===== src/rtl/inst_encoder.sv =====
// Instruction encoder: turns op/src/arg field sets into 16-bit words and
// streams each word as two bytes (high then low) over a valid/ready port.
module inst_encoder (
    input  logic        clk,
    input  logic        rst,
    input  logic        in_valid,
    output logic        in_ready,
    input  logic [2:0]  op,
    input  logic [2:0]  src,
    input  logic [10:0] arg,
    output logic [7:0]  out_data,
    output logic        out_valid,
    input  logic        out_ready,
    output logic        out_last,
    output logic        err,
    input  logic        err_clr,
    output logic [7:0]  word_count
);

    localparam int unsigned WORD_W = 16;
    localparam int unsigned BYTE_W = 8;

    typedef enum logic [1:0] {
        S_IDLE,
        S_HI,
        S_LO
    } state_t;

    state_t              r_state;
    state_t              w_nxt_state;
    logic [WORD_W-1:0]   r_word;
    logic [WORD_W-1:0]   w_enc;
    logic [WORD_W-1:0]   w_base;
    logic                w_illegal;
    logic                w_accept;
    logic                w_hs;
    logic [BYTE_W-1:0]   w_nxt_data;
    logic                w_nxt_valid;
    logic                w_nxt_last;

    assign in_ready = (r_state == S_IDLE) | ((r_state == S_LO) & out_ready);
    assign w_accept = in_valid & in_ready;
    assign w_hs     = out_valid & out_ready;

    // Field encoder; ALU/memory ops with an out-of-range source encode as zero
    always_comb begin
        w_enc     = '0;
        w_base    = '0;
        w_illegal = 1'b0;
        case (op)
            3'd2:    w_base = 16'h8000;
            3'd3:    w_base = 16'h9000;
            3'd4:    w_base = 16'h8800;
            3'd5:    w_base = 16'h9800;
            default: w_base = '0;
        endcase
        case (op)
            3'd0: w_enc = 16'h0000;
            3'd1: w_enc = 16'h0800;
            3'd2, 3'd3, 3'd4, 3'd5: begin
                if (src > 3'd4) begin
                    w_illegal = 1'b1;
                end else begin
                    w_enc = w_base | {5'b0, src, arg[7:0]};
                end
            end
            3'd6:    w_enc = 16'hC000 | {5'b0, arg};
            default: w_enc = 16'hF000 | {11'b0, arg[1], 3'b0, arg[0]};
        endcase
    end

    always_ff @(posedge clk) begin
        if (rst) begin
            r_state <= S_IDLE;
        end else begin
            r_state <= w_nxt_state;
        end
    end

    // Next state and next output-register values
    always_comb begin
        w_nxt_state = r_state;
        w_nxt_data  = out_data;
        w_nxt_valid = out_valid;
        w_nxt_last  = out_last;
        case (r_state)
            S_IDLE: begin
                if (w_accept) begin
                    w_nxt_state = S_HI;
                    w_nxt_data  = w_enc[15:8];
                    w_nxt_valid = 1'b1;
                    w_nxt_last  = 1'b0;
                end
            end
            S_HI: begin
                if (w_hs) begin
                    w_nxt_state = S_LO;
                    w_nxt_data  = r_word[7:0];
                    w_nxt_last  = 1'b1;
                end
            end
            S_LO: begin
                if (w_hs) begin
                    if (w_accept) begin
                        w_nxt_state = S_HI;
                        w_nxt_data  = w_enc[15:8];
                        w_nxt_valid = 1'b1;
                        w_nxt_last  = 1'b0;
                    end else begin
                        w_nxt_state = S_IDLE;
                        w_nxt_valid = 1'b0;
                        w_nxt_last  = 1'b0;
                    end
                end
            end
            default: begin
                w_nxt_state = S_IDLE;
                w_nxt_valid = 1'b0;
                w_nxt_last  = 1'b0;
            end
        endcase
    end

    always_ff @(posedge clk) begin
        if (rst) begin
            r_word     <= '0;
            out_data   <= '0;
            out_valid  <= 1'b0;
            out_last   <= 1'b0;
            err        <= 1'b0;
            word_count <= '0;
        end else begin
            out_data  <= w_nxt_data;
            out_valid <= w_nxt_valid;
            out_last  <= w_nxt_last;
            if (w_accept) begin
                r_word <= w_enc;
            end
            // Setting an error wins over a simultaneous clear
            if (w_accept && w_illegal) begin
                err <= 1'b1;
            end else if (err_clr) begin
                err <= 1'b0;
            end
            if ((r_state == S_LO) && w_hs) begin
                word_count <= word_count + 8'd1;
            end
        end
    end

endmodule


===== config.mk =====
export PLATFORM = ihp-sg13g2
export DESIGN_NAME = inst_encoder
export DESIGN_NICKNAME = d
export VERILOG_FILES = /design/src/rtl/inst_encoder.sv
export SDC_FILE = /design/constraint.sdc
export NUM_CORES = 1
export LEC_CHECK = 0
export BUFFER_PORTS_ARGS = -buffer_cell sg13g2_buf_2
export CAP_MARGIN = 30
export CORE_MARGIN = 25
export CORE_UTILIZATION = 45
export DETAILED_ROUTE_END_ITERATION = 16
export HOLD_SLACK_MARGIN = 0.08
export PLACE_DENSITY = 0.69
export SYNTH_ARGS = -nofsm -noshare
export SYNTH_HDL_FRONTEND = slang
export SYNTH_SLANG_ARGS = --single-unit
export TNS_END_PERCENT = 50

===== constraint.sdc =====
create_clock -name clk -period 1.7 [get_ports clk]
set_clock_uncertainty 0.15 [all_clocks]
set_input_delay 0.17 -clock clk [delete_from_list [all_inputs] [get_ports clk]]
set_output_delay 0.17 -clock clk [all_outputs]
set_load 0.02 [all_outputs]

==> flow_metrics.env, run 1 <==
export IMPL_synth_yosys_seq_area_share_pct=47.9
export IMPL_peakVddDrop_mv=3.42
export IMPL_worstHoldPathCells=3
export IMPL_place_gp_congestion=0.495
export IMPL_max_stage_delay_ps=380
export IMPL_synth_cell_type_count=28
export IMPL_root_buffer="buf_4"
export IMPL_hold_class="in -> reg"
export IMPL_status="completed"
export IMPL_drv_fanout=0
export IMPL_power_density_nw_per_um2=376
export IMPL_die_h_um=130
export IMPL_synth_comb_area_leader="simple AND/OR/NAND/NOR gates"
export IMPL_finalHoldViolCount=0
export IMPL_grt_setup_unrepaired="no"
export IMPL_cp_startpoint="in_valid"
export IMPL_drcViolationCount=0
export IMPL_fin_crit_ps=1610
export IMPL_start_util_pct=47.8
export IMPL_grt_max_degree=9
export IMPL_min_to="out_data[2]"
export IMPL_crit_reg2reg_launch="r_state[0]"
export IMPL_cp_max_fo=8
export IMPL_routed_wl_um=6120
export IMPL_syn_to_final_growth_pct=29.2
export IMPL_period_share_pct=94.7
export IMPL_synthMuxAreaShare_pct=0
export IMPL_cts_setup_buffers=0
export IMPL_setup_viol=0
export IMPL_grt_pass1_wl_um=9750
export IMPL_r2r_cells=7
export IMPL_tap_cells=0
export IMPL_critical_path_class="in -> reg"
export IMPL_cts_buffers=5
export IMPL_drtPass1Iterations=4
export IMPL_rr_endpoint="err"
export IMPL_synth_top_area_cell="dfrbpq_1"
export IMPL_wire_per_inst_um=22.9
export IMPL_crit_chain="dlygate4sd3_1, buf_2, nor2b_2, buf_1, nand2_1, a21oi_1, a21oi_1, dlygate4sd3_1"
export IMPL_synth_top_area_share_pct=47.9
export IMPL_synth_seq_cells=28
export IMPL_critPathArrivalTime_ps=1550
export IMPL_final_common_cell="buf_2"
export IMPL_ant_nets=0
export IMPL_maxCapViolations=0
export IMPL_synth_xor_area_share_pct=4.56
export IMPL_cp_slowest_cell="dlygate4sd3_1"
export IMPL_avgSynthCellArea_um2=16.0
export IMPL_core_area_um2=5990
export IMPL_worst_slack_ps=90.5
export IMPL_cp_top_family="buffers and inverters"
export IMPL_diodes=0
export IMPL_first_iter_violations=95
export IMPL_wl_metal4_um=73
export IMPL_viasPerCell=5.53
export IMPL_die_w_um=130
export IMPL_grt_overflow=0
export IMPL_track_usage_pct=5.01
export IMPL_fmax_mhz=621
export IMPL_hpwl_um=4720
export IMPL_tns_ps=0
export IMPL_slew_headroom_pct=82.7
export IMPL_worstMarginPinSlew_ps=434
export IMPL_slew_violations=0
export IMPL_final_cell_mix="41 x buf_2, 28 x dfrbpq_1, 28 x tiehi, 23 x o21ai_1"
export IMPL_antenna_found_initial=0
export IMPL_io_buffers=41
export IMPL_r2r_setup_slack_ps=110
export IMPL_synth_compound_area_share_pct=17.0
export IMPL_crit_required_ps=1640
export IMPL_h_tree_depth=2
export IMPL_ios=42
export IMPL_p_leak_uw=0.157
export IMPL_grt_pass1_vias=1581
export IMPL_synth_warnings=1
export IMPL_die_area_um2=16800
export IMPL_wl_metal2_um=3190
export IMPL_clkTransAtPathRegs_ps=50
export IMPL_synth_area_um2=2860
export IMPL_yosys_area_share_simple_pct=25.5
export IMPL_vias=1477
export IMPL_cts_sinks=28
export IMPL_rows=20
export IMPL_crit_path_start_kind="input port"
export IMPL_postSynthCellCount=179
export IMPL_holdCritStartpoint="arg[10]"
export IMPL_clk_latency_ps=200
export IMPL_critPathBufInv=4
export IMPL_cts_tree="done"
export IMPL_synthTopCellsByArea="dfrbpq_1 48%, o21ai_1 7.3%, a221oi_1 4.6%"
export IMPL_cp_end_kind="register"
export IMPL_clock_path_buffers=2
export IMPL_pre_cts_ws_ps=261
export IMPL_finalNetCount=291
export IMPL_route_metal3_wl_um=2860
export IMPL_drive_above_1_share_pct=19.5
-- worst max path at each step --
stage / endpoint / slack (ps) / cells past startpoint
4_1_cts: err / 70 / 7
6_report: r_word[4] / 90 / 8
5_1_grt: r_word[4] / 30 / 6
3_3_place_gp: out_data[1] / 330 / 6
2_1_floorplan: out_data[7] / 580 / 6
3_5_place_dp: out_data[2] / 260 / 6
-- sequential cells by signal (all words and copies together), names as in the netlist --
register	count
out_data	8
r_word	8
word_count	8
err	1
out_last	1
out_valid	1
r_state	1
-- final cells by class --
class,instances,area [um^2]
Clock buffer,5,72.6
Timing Repair Buffer,65,664
Fill cell,345,2290
Multi-Input combinational cell,134,1350
Sequential cell,28,1370
Inverter,7,38.1
Tie cell,28,203
-- layer usage --
| layer | up-vias | GRT usage (%) | part of all wire (%) |
|---|---|---|---|
| Metal3 | 16 | 8.22 | 47 |
| Metal2 | 655 | 12.2 | 52 |
| Metal5 | - | 0 | 0 |
| Metal4 | 0 | 0 | 1.2 |
| Metal1 | 806 | - | - |
-- through the flow --
stage | total power, uW | utilization, % | area (um^2) | std cells | hold slack, ps
floorplan | 1070 | - | 3060 | 206 | 126
global placement | 1130 | 57.0 | 3410 | 249 | 132
finish | 1390 | 61.8 | 3700 | 267 | 83.3
detailed placement | 1130 | 57.0 | 3410 | 249 | 131
global route | 1450 | 61.8 | 3700 | 267 | 88.5
CTS | 1390 | 61.7 | 3700 | 267 | 83.9
-- power breakdown --
group,switching [uW],internal (uW)
clock network,144,109
logic,109,87.6
registers,12.3,928
-- cells in the mapped netlist (all sizes together) --
library cell and instances:
and2 14, nand2b 7, tiehi 1, inv 7
a221oi 9, nor2 15, nand3 10, nand3b 4
nor2b 5, a22oi 3, a21o 4, or2 1
dfrbpq 28, buf 9, nor4 3, xnor2 5
nand4 7, nand2 7, nor3 6, a21oi 7
o21ai 23, xor2 4
-- repair_timing --
action                                  4_1_cts  5_1_grt
endpoints found under the hold margin        13        0
endpoints found under the setup margin        0        2
hold buffers                                 13        0
resized for setup                             0        1
-- tightest hold or removal path, cell delays in order --
cell and delay, ps:
buf_2 50, a221oi_1 70, o21ai_1 90
-- cells by family after synthesis --
kind of cell / after synthesis
xor gates and xnor gates: 9
AOI/OAI and AO/OA: 46
buffers and inverters: 16
DFF: 28
and+or+nand+nor: 79
other: 1
No activity file was read; power rests on OpenSTA's default activity.
==> run 2, diff against run 1 <==
--- a/config.mk
+++ b/config.mk
@@ -8,10 +8,11 @@
 export BUFFER_PORTS_ARGS = -buffer_cell sg13g2_buf_2
 export CAP_MARGIN = 30
 export CORE_MARGIN = 25
-export CORE_UTILIZATION = 45
+export CORE_UTILIZATION = 58
 export DETAILED_ROUTE_END_ITERATION = 16
 export HOLD_SLACK_MARGIN = 0.08
-export PLACE_DENSITY = 0.69
+export PLACE_DENSITY = 0.87
+export SETUP_SLACK_MARGIN = 0.15
 export SYNTH_ARGS = -nofsm -noshare
 export SYNTH_HDL_FRONTEND = slang
 export SYNTH_SLANG_ARGS = --single-unit
==> flow_metrics.env, run 2 (synthesized netlist as in run 1, its figures left out) <==
export IMPL_cts_sinks=28
export IMPL_h_tree_depth=2
export IMPL_core_area_um2=4740
export IMPL_grt_overflow=0
export IMPL_route_metal3_wl_um=2800
export IMPL_maxCapViolations=0
export IMPL_p_leak_uw=0.0810
export IMPL_hpwl_um=4930
export IMPL_status="completed"
export IMPL_drtPass1Iterations=4
export IMPL_power_density_nw_per_um2=369
export IMPL_clkTransAtPathRegs_ps=50
export IMPL_die_h_um=120
export IMPL_place_gp_congestion=0.519
export IMPL_tap_cells=0
export IMPL_vias=1553
export IMPL_syn_to_final_growth_pct=31.3
export IMPL_worstHoldPathCells=3
export IMPL_finalHoldViolCount=0
export IMPL_final_util_pct=79.4
export IMPL_nFillCells=211
export IMPL_drive_above_1_share_pct=20.1
export IMPL_ios=42
export IMPL_viasPerCell=5.67
export IMPL_final_common_cell="buf_2"
export IMPL_period_share_pct=88.5
export IMPL_cp_max_fo=7
export IMPL_wl_metal2_um=3430
export IMPL_fin_crit_ps=1500
export IMPL_p_total_uw=1390
export IMPL_holdCritStartpoint="arg[10]"
export IMPL_die_area_um2=14500
export IMPL_clock_path_buffers=2
export IMPL_wl_metal4_um=167
export IMPL_r2r_setup_slack_ps=240
export IMPL_fmax_mhz=665
export IMPL_antenna_found_initial=0
export IMPL_finalNetCount=298
export IMPL_drcViolationCount=0
export IMPL_peakVddDrop_mv=4.79
export IMPL_wire_per_inst_um=23.4
export IMPL_critical_path_class="in -> reg"
export IMPL_clkPwrFrac_pct=17.4
export IMPL_clk_latency_ps=190
export IMPL_top_regs="out_data x8, r_word x8, word_count x8"
export IMPL_slew_violations=0
export IMPL_worstMarginPinSlew_ps=343
export IMPL_seq_area_um2=1370
export IMPL_rows=18
export IMPL_hold_class="in -> reg"
export IMPL_crit_reg2reg_launch="r_state[0]"
export IMPL_grt_max_degree=9
export IMPL_cts_buffers=5
export IMPL_comb_power_share_pct=14.6
export IMPL_diodes=0
export IMPL_grt_setup_unrepaired="no"
export IMPL_cp_end_kind="register"
export IMPL_io_buffers=41
export IMPL_multi_input_area_um2=1360
export IMPL_r2r_cells=6
export IMPL_switching_power_uw=258
export IMPL_cts_tree="done"
export IMPL_grt_pass1_vias=1615
export IMPL_first_iter_violations=85
export IMPL_grt_pass1_wl_um=9790
export IMPL_setup_viol=0
export IMPL_p_int_uw=1130
export IMPL_drv_fanout=0
export IMPL_ant_nets=0
export IMPL_crit_required_ps=1630
export IMPL_power_frac_seq_pct=68.0
export IMPL_start_util_pct=60.5
export IMPL_root_buffer="buf_4"
export IMPL_crit_path_start_kind="input port"
export IMPL_final_cell_mix="43 x buf_2, 28 x dfrbpq_1, 28 x tiehi, 23 x o21ai_1, 16 x buf_1"
export IMPL_track_usage_pct=6.12
export IMPL_tns_ps=0
export IMPL_min_to="out_data[2]"
export IMPL_critPathArrivalTime_ps=1440
export IMPL_slew_headroom_pct=86.3
export IMPL_sw_frac_of_total_pct=18.6
export IMPL_rr_endpoint="r_word[4]"
export IMPL_die_w_um=120
export IMPL_routed_wl_um=6400
[run 2: changes by cell type in the layout (fill, tap and decap cells not counted)]
cell,previous run,this run
buf_1,11,16
buf_2,41,43
nand2b_1,6,5
nand2b_2,1,2
[run 2: layout make-up]
cell class / instances / share of cell area, %
tie cells: 28 / 5.41
flip-flops and latches: 28 / 36.5
clock buffers: 5 / 1.93
repair buffers: 72 / 19.1
inverters: 7 / 1.01
multi-input cells: 134 / 36.1
[run 2: worst max path at each step]
stage	start	to	slack, ps	cells after the start
finish	rst	r_word[4]	200	7
global route	r_state[0]	r_word[4]	160	6
CTS	out_last	r_word[4]	160	6
detailed placement	out_last	out_data[1]	320	6
global placement	out_last	out_data[1]	390	6
floorplan	out_last	out_data[7]	580	6
[run 2: critical path, stage by stage]
cell and delay (ps):
dlygate4sd3_1 360, buf_2 100, inv_1 130, buf_2 160, o21ai_1 70, a21oi_1 70
dlygate4sd3_1 370
[run 2: per-stage QoR]
step                cell area (um^2)  hold slack (ps)  instances  worst slack (ps)
global route                    3760              102        274               164
CTS                             3700             85.3        267               163
floorplan                       3060              126        206               583
global placement                3410              131        249               392
detailed placement              3410              138        249               321
finish                          3760             94.3        274               195
[run 2: what timing repair did]
item | CTS | global route
endpoints found under the setup margin | 0 | 2
hold endpoints to repair | 12 | 0
hold buffers | 13 | 0
resized for setup | 0 | 4
setup buffers | 0 | 7
[run 2: power by group through the flow]
stage	sequential, uW	clock, uW	combinational, uW
after floorplan	962	0	106
after global placement	953	0	171
after detailed placement	954	0	176
after CTS	941	249	196
after global routing	943	275	222
final	942	242	202
[run 2: per-layer routing]
metal	track usage (%)	part of all wire [%]	up-vias
Metal1	-	-	824
Metal2	15.4	54	693
Metal3	9.75	44	36
Metal4	0	2.6	0
Metal5	0	0	-
==> run 3, diff against run 2 <==
--- a/config.mk
+++ b/config.mk
@@ -8,11 +8,12 @@
 export BUFFER_PORTS_ARGS = -buffer_cell sg13g2_buf_2
 export CAP_MARGIN = 30
 export CORE_MARGIN = 25
-export CORE_UTILIZATION = 58
+export CORE_UTILIZATION = 49
 export DETAILED_ROUTE_END_ITERATION = 16
 export HOLD_SLACK_MARGIN = 0.08
-export PLACE_DENSITY = 0.87
+export PLACE_DENSITY = 0.78
 export SETUP_SLACK_MARGIN = 0.15
+export SLEW_MARGIN = 15
 export SYNTH_ARGS = -nofsm -noshare
 export SYNTH_HDL_FRONTEND = slang
 export SYNTH_SLANG_ARGS = --single-unit
==> constraint.sdc (replaced) <==
create_clock -name clk -period 1.35 [get_ports clk]
set_clock_uncertainty 0.15 [all_clocks]
set_input_delay 0.2025 -clock clk [delete_from_list [all_inputs] [get_ports clk]]
set_output_delay 0.2025 -clock clk [all_outputs]
set_load 0.02 [all_outputs]
==> flow_metrics.env, run 3 (synthesized netlist as in run 1, its figures left out) <==
export IMPL_top_regs="out_data x8, r_word x8, word_count x8"
export IMPL_grt_overflow=0
export IMPL_drtPass1Iterations=4
export IMPL_finalHoldViolCount=0
export IMPL_p_leak_uw=0.130
export IMPL_clock_path_buffers=2
export IMPL_power_frac_seq_pct=68.7
export IMPL_grt_busiest_layer="Metal2"
export IMPL_ios=42
export IMPL_die_area_um2=16000
export IMPL_final_cell_mix="48 x buf_2, 28 x tiehi, 25 x dfrbpq_1, 23 x o21ai_1, 14 x nor2_1"
export IMPL_endpoint="r_word[0]"
export IMPL_maxCapViolations=0
export IMPL_crit_reg2reg_launch="out_last"
export IMPL_cp_slowest_cell="dfrbpq_2"
export IMPL_track_usage_pct=5.22
export IMPL_place_gp_congestion=0.511
export IMPL_comb_power_share_pct=14.0
export IMPL_grt_pass1_wl_um=9310
export IMPL_fmax_mhz=870
export IMPL_start_util_pct=52.6
export IMPL_critical_path_class="reg -> reg"
export IMPL_wire_per_inst_um=22.6
export IMPL_cp_max_fo=7
export IMPL_worstMarginPinSlew_ps=211
export IMPL_status="completed"
export IMPL_wl_metal2_um=3030
export IMPL_period_share_pct=85.1
export IMPL_drcViolationCount=0
export IMPL_rows=19
export IMPL_drv_fanout=0
export IMPL_root_buffer="buf_4"
export IMPL_setup_viol=0
export IMPL_crit_chain="buf_1, nor2b_2, buf_2, nor2_2, nand4_1, a21oi_1"
export IMPL_max_stage_delay_ps=200
export IMPL_routed_wl_um=6070
export IMPL_crit_path_start_kind="register"
export IMPL_grt_pass1_vias=1540
export IMPL_final_util_pct=67.6
export IMPL_cts_sinks=28
export IMPL_cp_end_kind="register"
export IMPL_peakVddDrop_mv=6.56
export IMPL_switching_power_uw=317
export IMPL_io_buffers=41
export IMPL_cts_tree="done"
export IMPL_hpwl_um=4830
export IMPL_slew_headroom_pct=91.6
export IMPL_metal3_usage_pct=8.94
export IMPL_wl_metal4_um=179
export IMPL_fin_crit_ps=1150
export IMPL_syn_to_final_growth_pct=28.6
export IMPL_tap_cells=0
export IMPL_grt_setup_unrepaired="yes"
export IMPL_cp_startpoint="out_last"
export IMPL_drive_above_1_share_pct=24.5
export IMPL_placed_area_um2=3440
export IMPL_clk_latency_ps=190
export IMPL_critPathArrivalTime_ps=1070
export IMPL_sw_frac_of_total_pct=18.3
export IMPL_rr_endpoint="r_word[0]"
export IMPL_p_total_uw=1730
export IMPL_crit_required_ps=1270
export IMPL_finalNetCount=293
export IMPL_r2r_setup_slack_ps=200
export IMPL_final_common_cell="buf_2"
export IMPL_h_tree_depth=2
export IMPL_power_density_nw_per_um2=470
export IMPL_core_area_um2=5450
export IMPL_metal4_usage_pct=0
export IMPL_slew_violations=0
export IMPL_cts_buffers=5
export IMPL_p_int_uw=1410
export IMPL_route_metal3_wl_um=2850
export IMPL_clkPwrFrac_pct=17.2
export IMPL_viasPerCell=5.72
export IMPL_vias=1538
export IMPL_hold_class="in -> reg"
export IMPL_ant_nets=0
export IMPL_grtUsagemetal2_pct=12.3
export IMPL_grt_max_degree=9
export IMPL_diodes=0
export IMPL_tns_ps=0
export IMPL_fin_hold_ws_ps=101
export IMPL_antenna_found_initial=0
export IMPL_first_iter_violations=96
export IMPL_die_w_um=126
export IMPL_r2r_cells=6
export IMPL_clkTransAtPathRegs_ps=50
export IMPL_fin_area_um2=3680
export IMPL_die_h_um=126
## run 3: worst min path at each step
stage / to / slack (ps) / depth (start not counted) / from
final: r_word[5] / 100 / 4 / arg[5]
after global routing: r_word[5] / 100 / 4 / arg[5]
after CTS: r_word[5] / 90 / 4 / arg[5]
after detailed placement: out_data[2] / 150 / 2 / out_data[2]
after global placement: err / 140 / 2 / err
after floorplan: r_word[0] / 130 / 2 / r_word[0]
## run 3: timing repair
action                                 4_1_cts  5_1_grt
endpoints found under the hold margin        9        0
setup endpoints to repair                    2       17
setup buffers                                1        4
pin swaps                                    0        1
hold buffers                                 6        0
resized for setup                            1       10
## run 3: layout make-up
| class | instances | area, um^2 |
|---|---|---|
| Tie cell | 28 | 203 |
| Sequential cell | 28 | 1380 |
| Fill cell | 279 | 1760 |
| Multi-Input combinational cell | 134 | 1360 |
| Timing Repair Buffer | 67 | 635 |
| Inverter | 7 | 39.9 |
| Clock buffer | 5 | 72.6 |
## run 3: worst max-delay path: cells and delay by family (launching register included)
kind                   cells  cell delay (ps)
and+or+nand+nor            3              370
buffers and inverters      2              200
AOI/OAI and AO/OA          1              100
DFF                        1              200
## run 3: metrics by stage
stage | instances | setup slack, ps
2_1_floorplan | 206 | 233
3_3_place_gp | 253 | 142
3_5_place_dp | 253 | 125
4_1_cts | 265 | 141
5_1_grt | 269 | 131
6_report | 269 | 201
## run 3: layer usage
metal / vias up / share of wire [%]
Metal2: 694 / 50
Metal4: 2 / 2.9
Metal1: 811 / -
Metal5: - / 0.20
Metal3: 31 / 47
## run 3: power groups by stage
stage | Sequential [uW] | Combinational [uW] | Clock, uW
3_3_place_gp | 1200 | 220 | 0
5_1_grt | 1190 | 267 | 347
4_1_cts | 1190 | 233 | 311
6_report | 1190 | 243 | 298
3_5_place_dp | 1200 | 221 | 0
2_1_floorplan | 1210 | 134 | 0
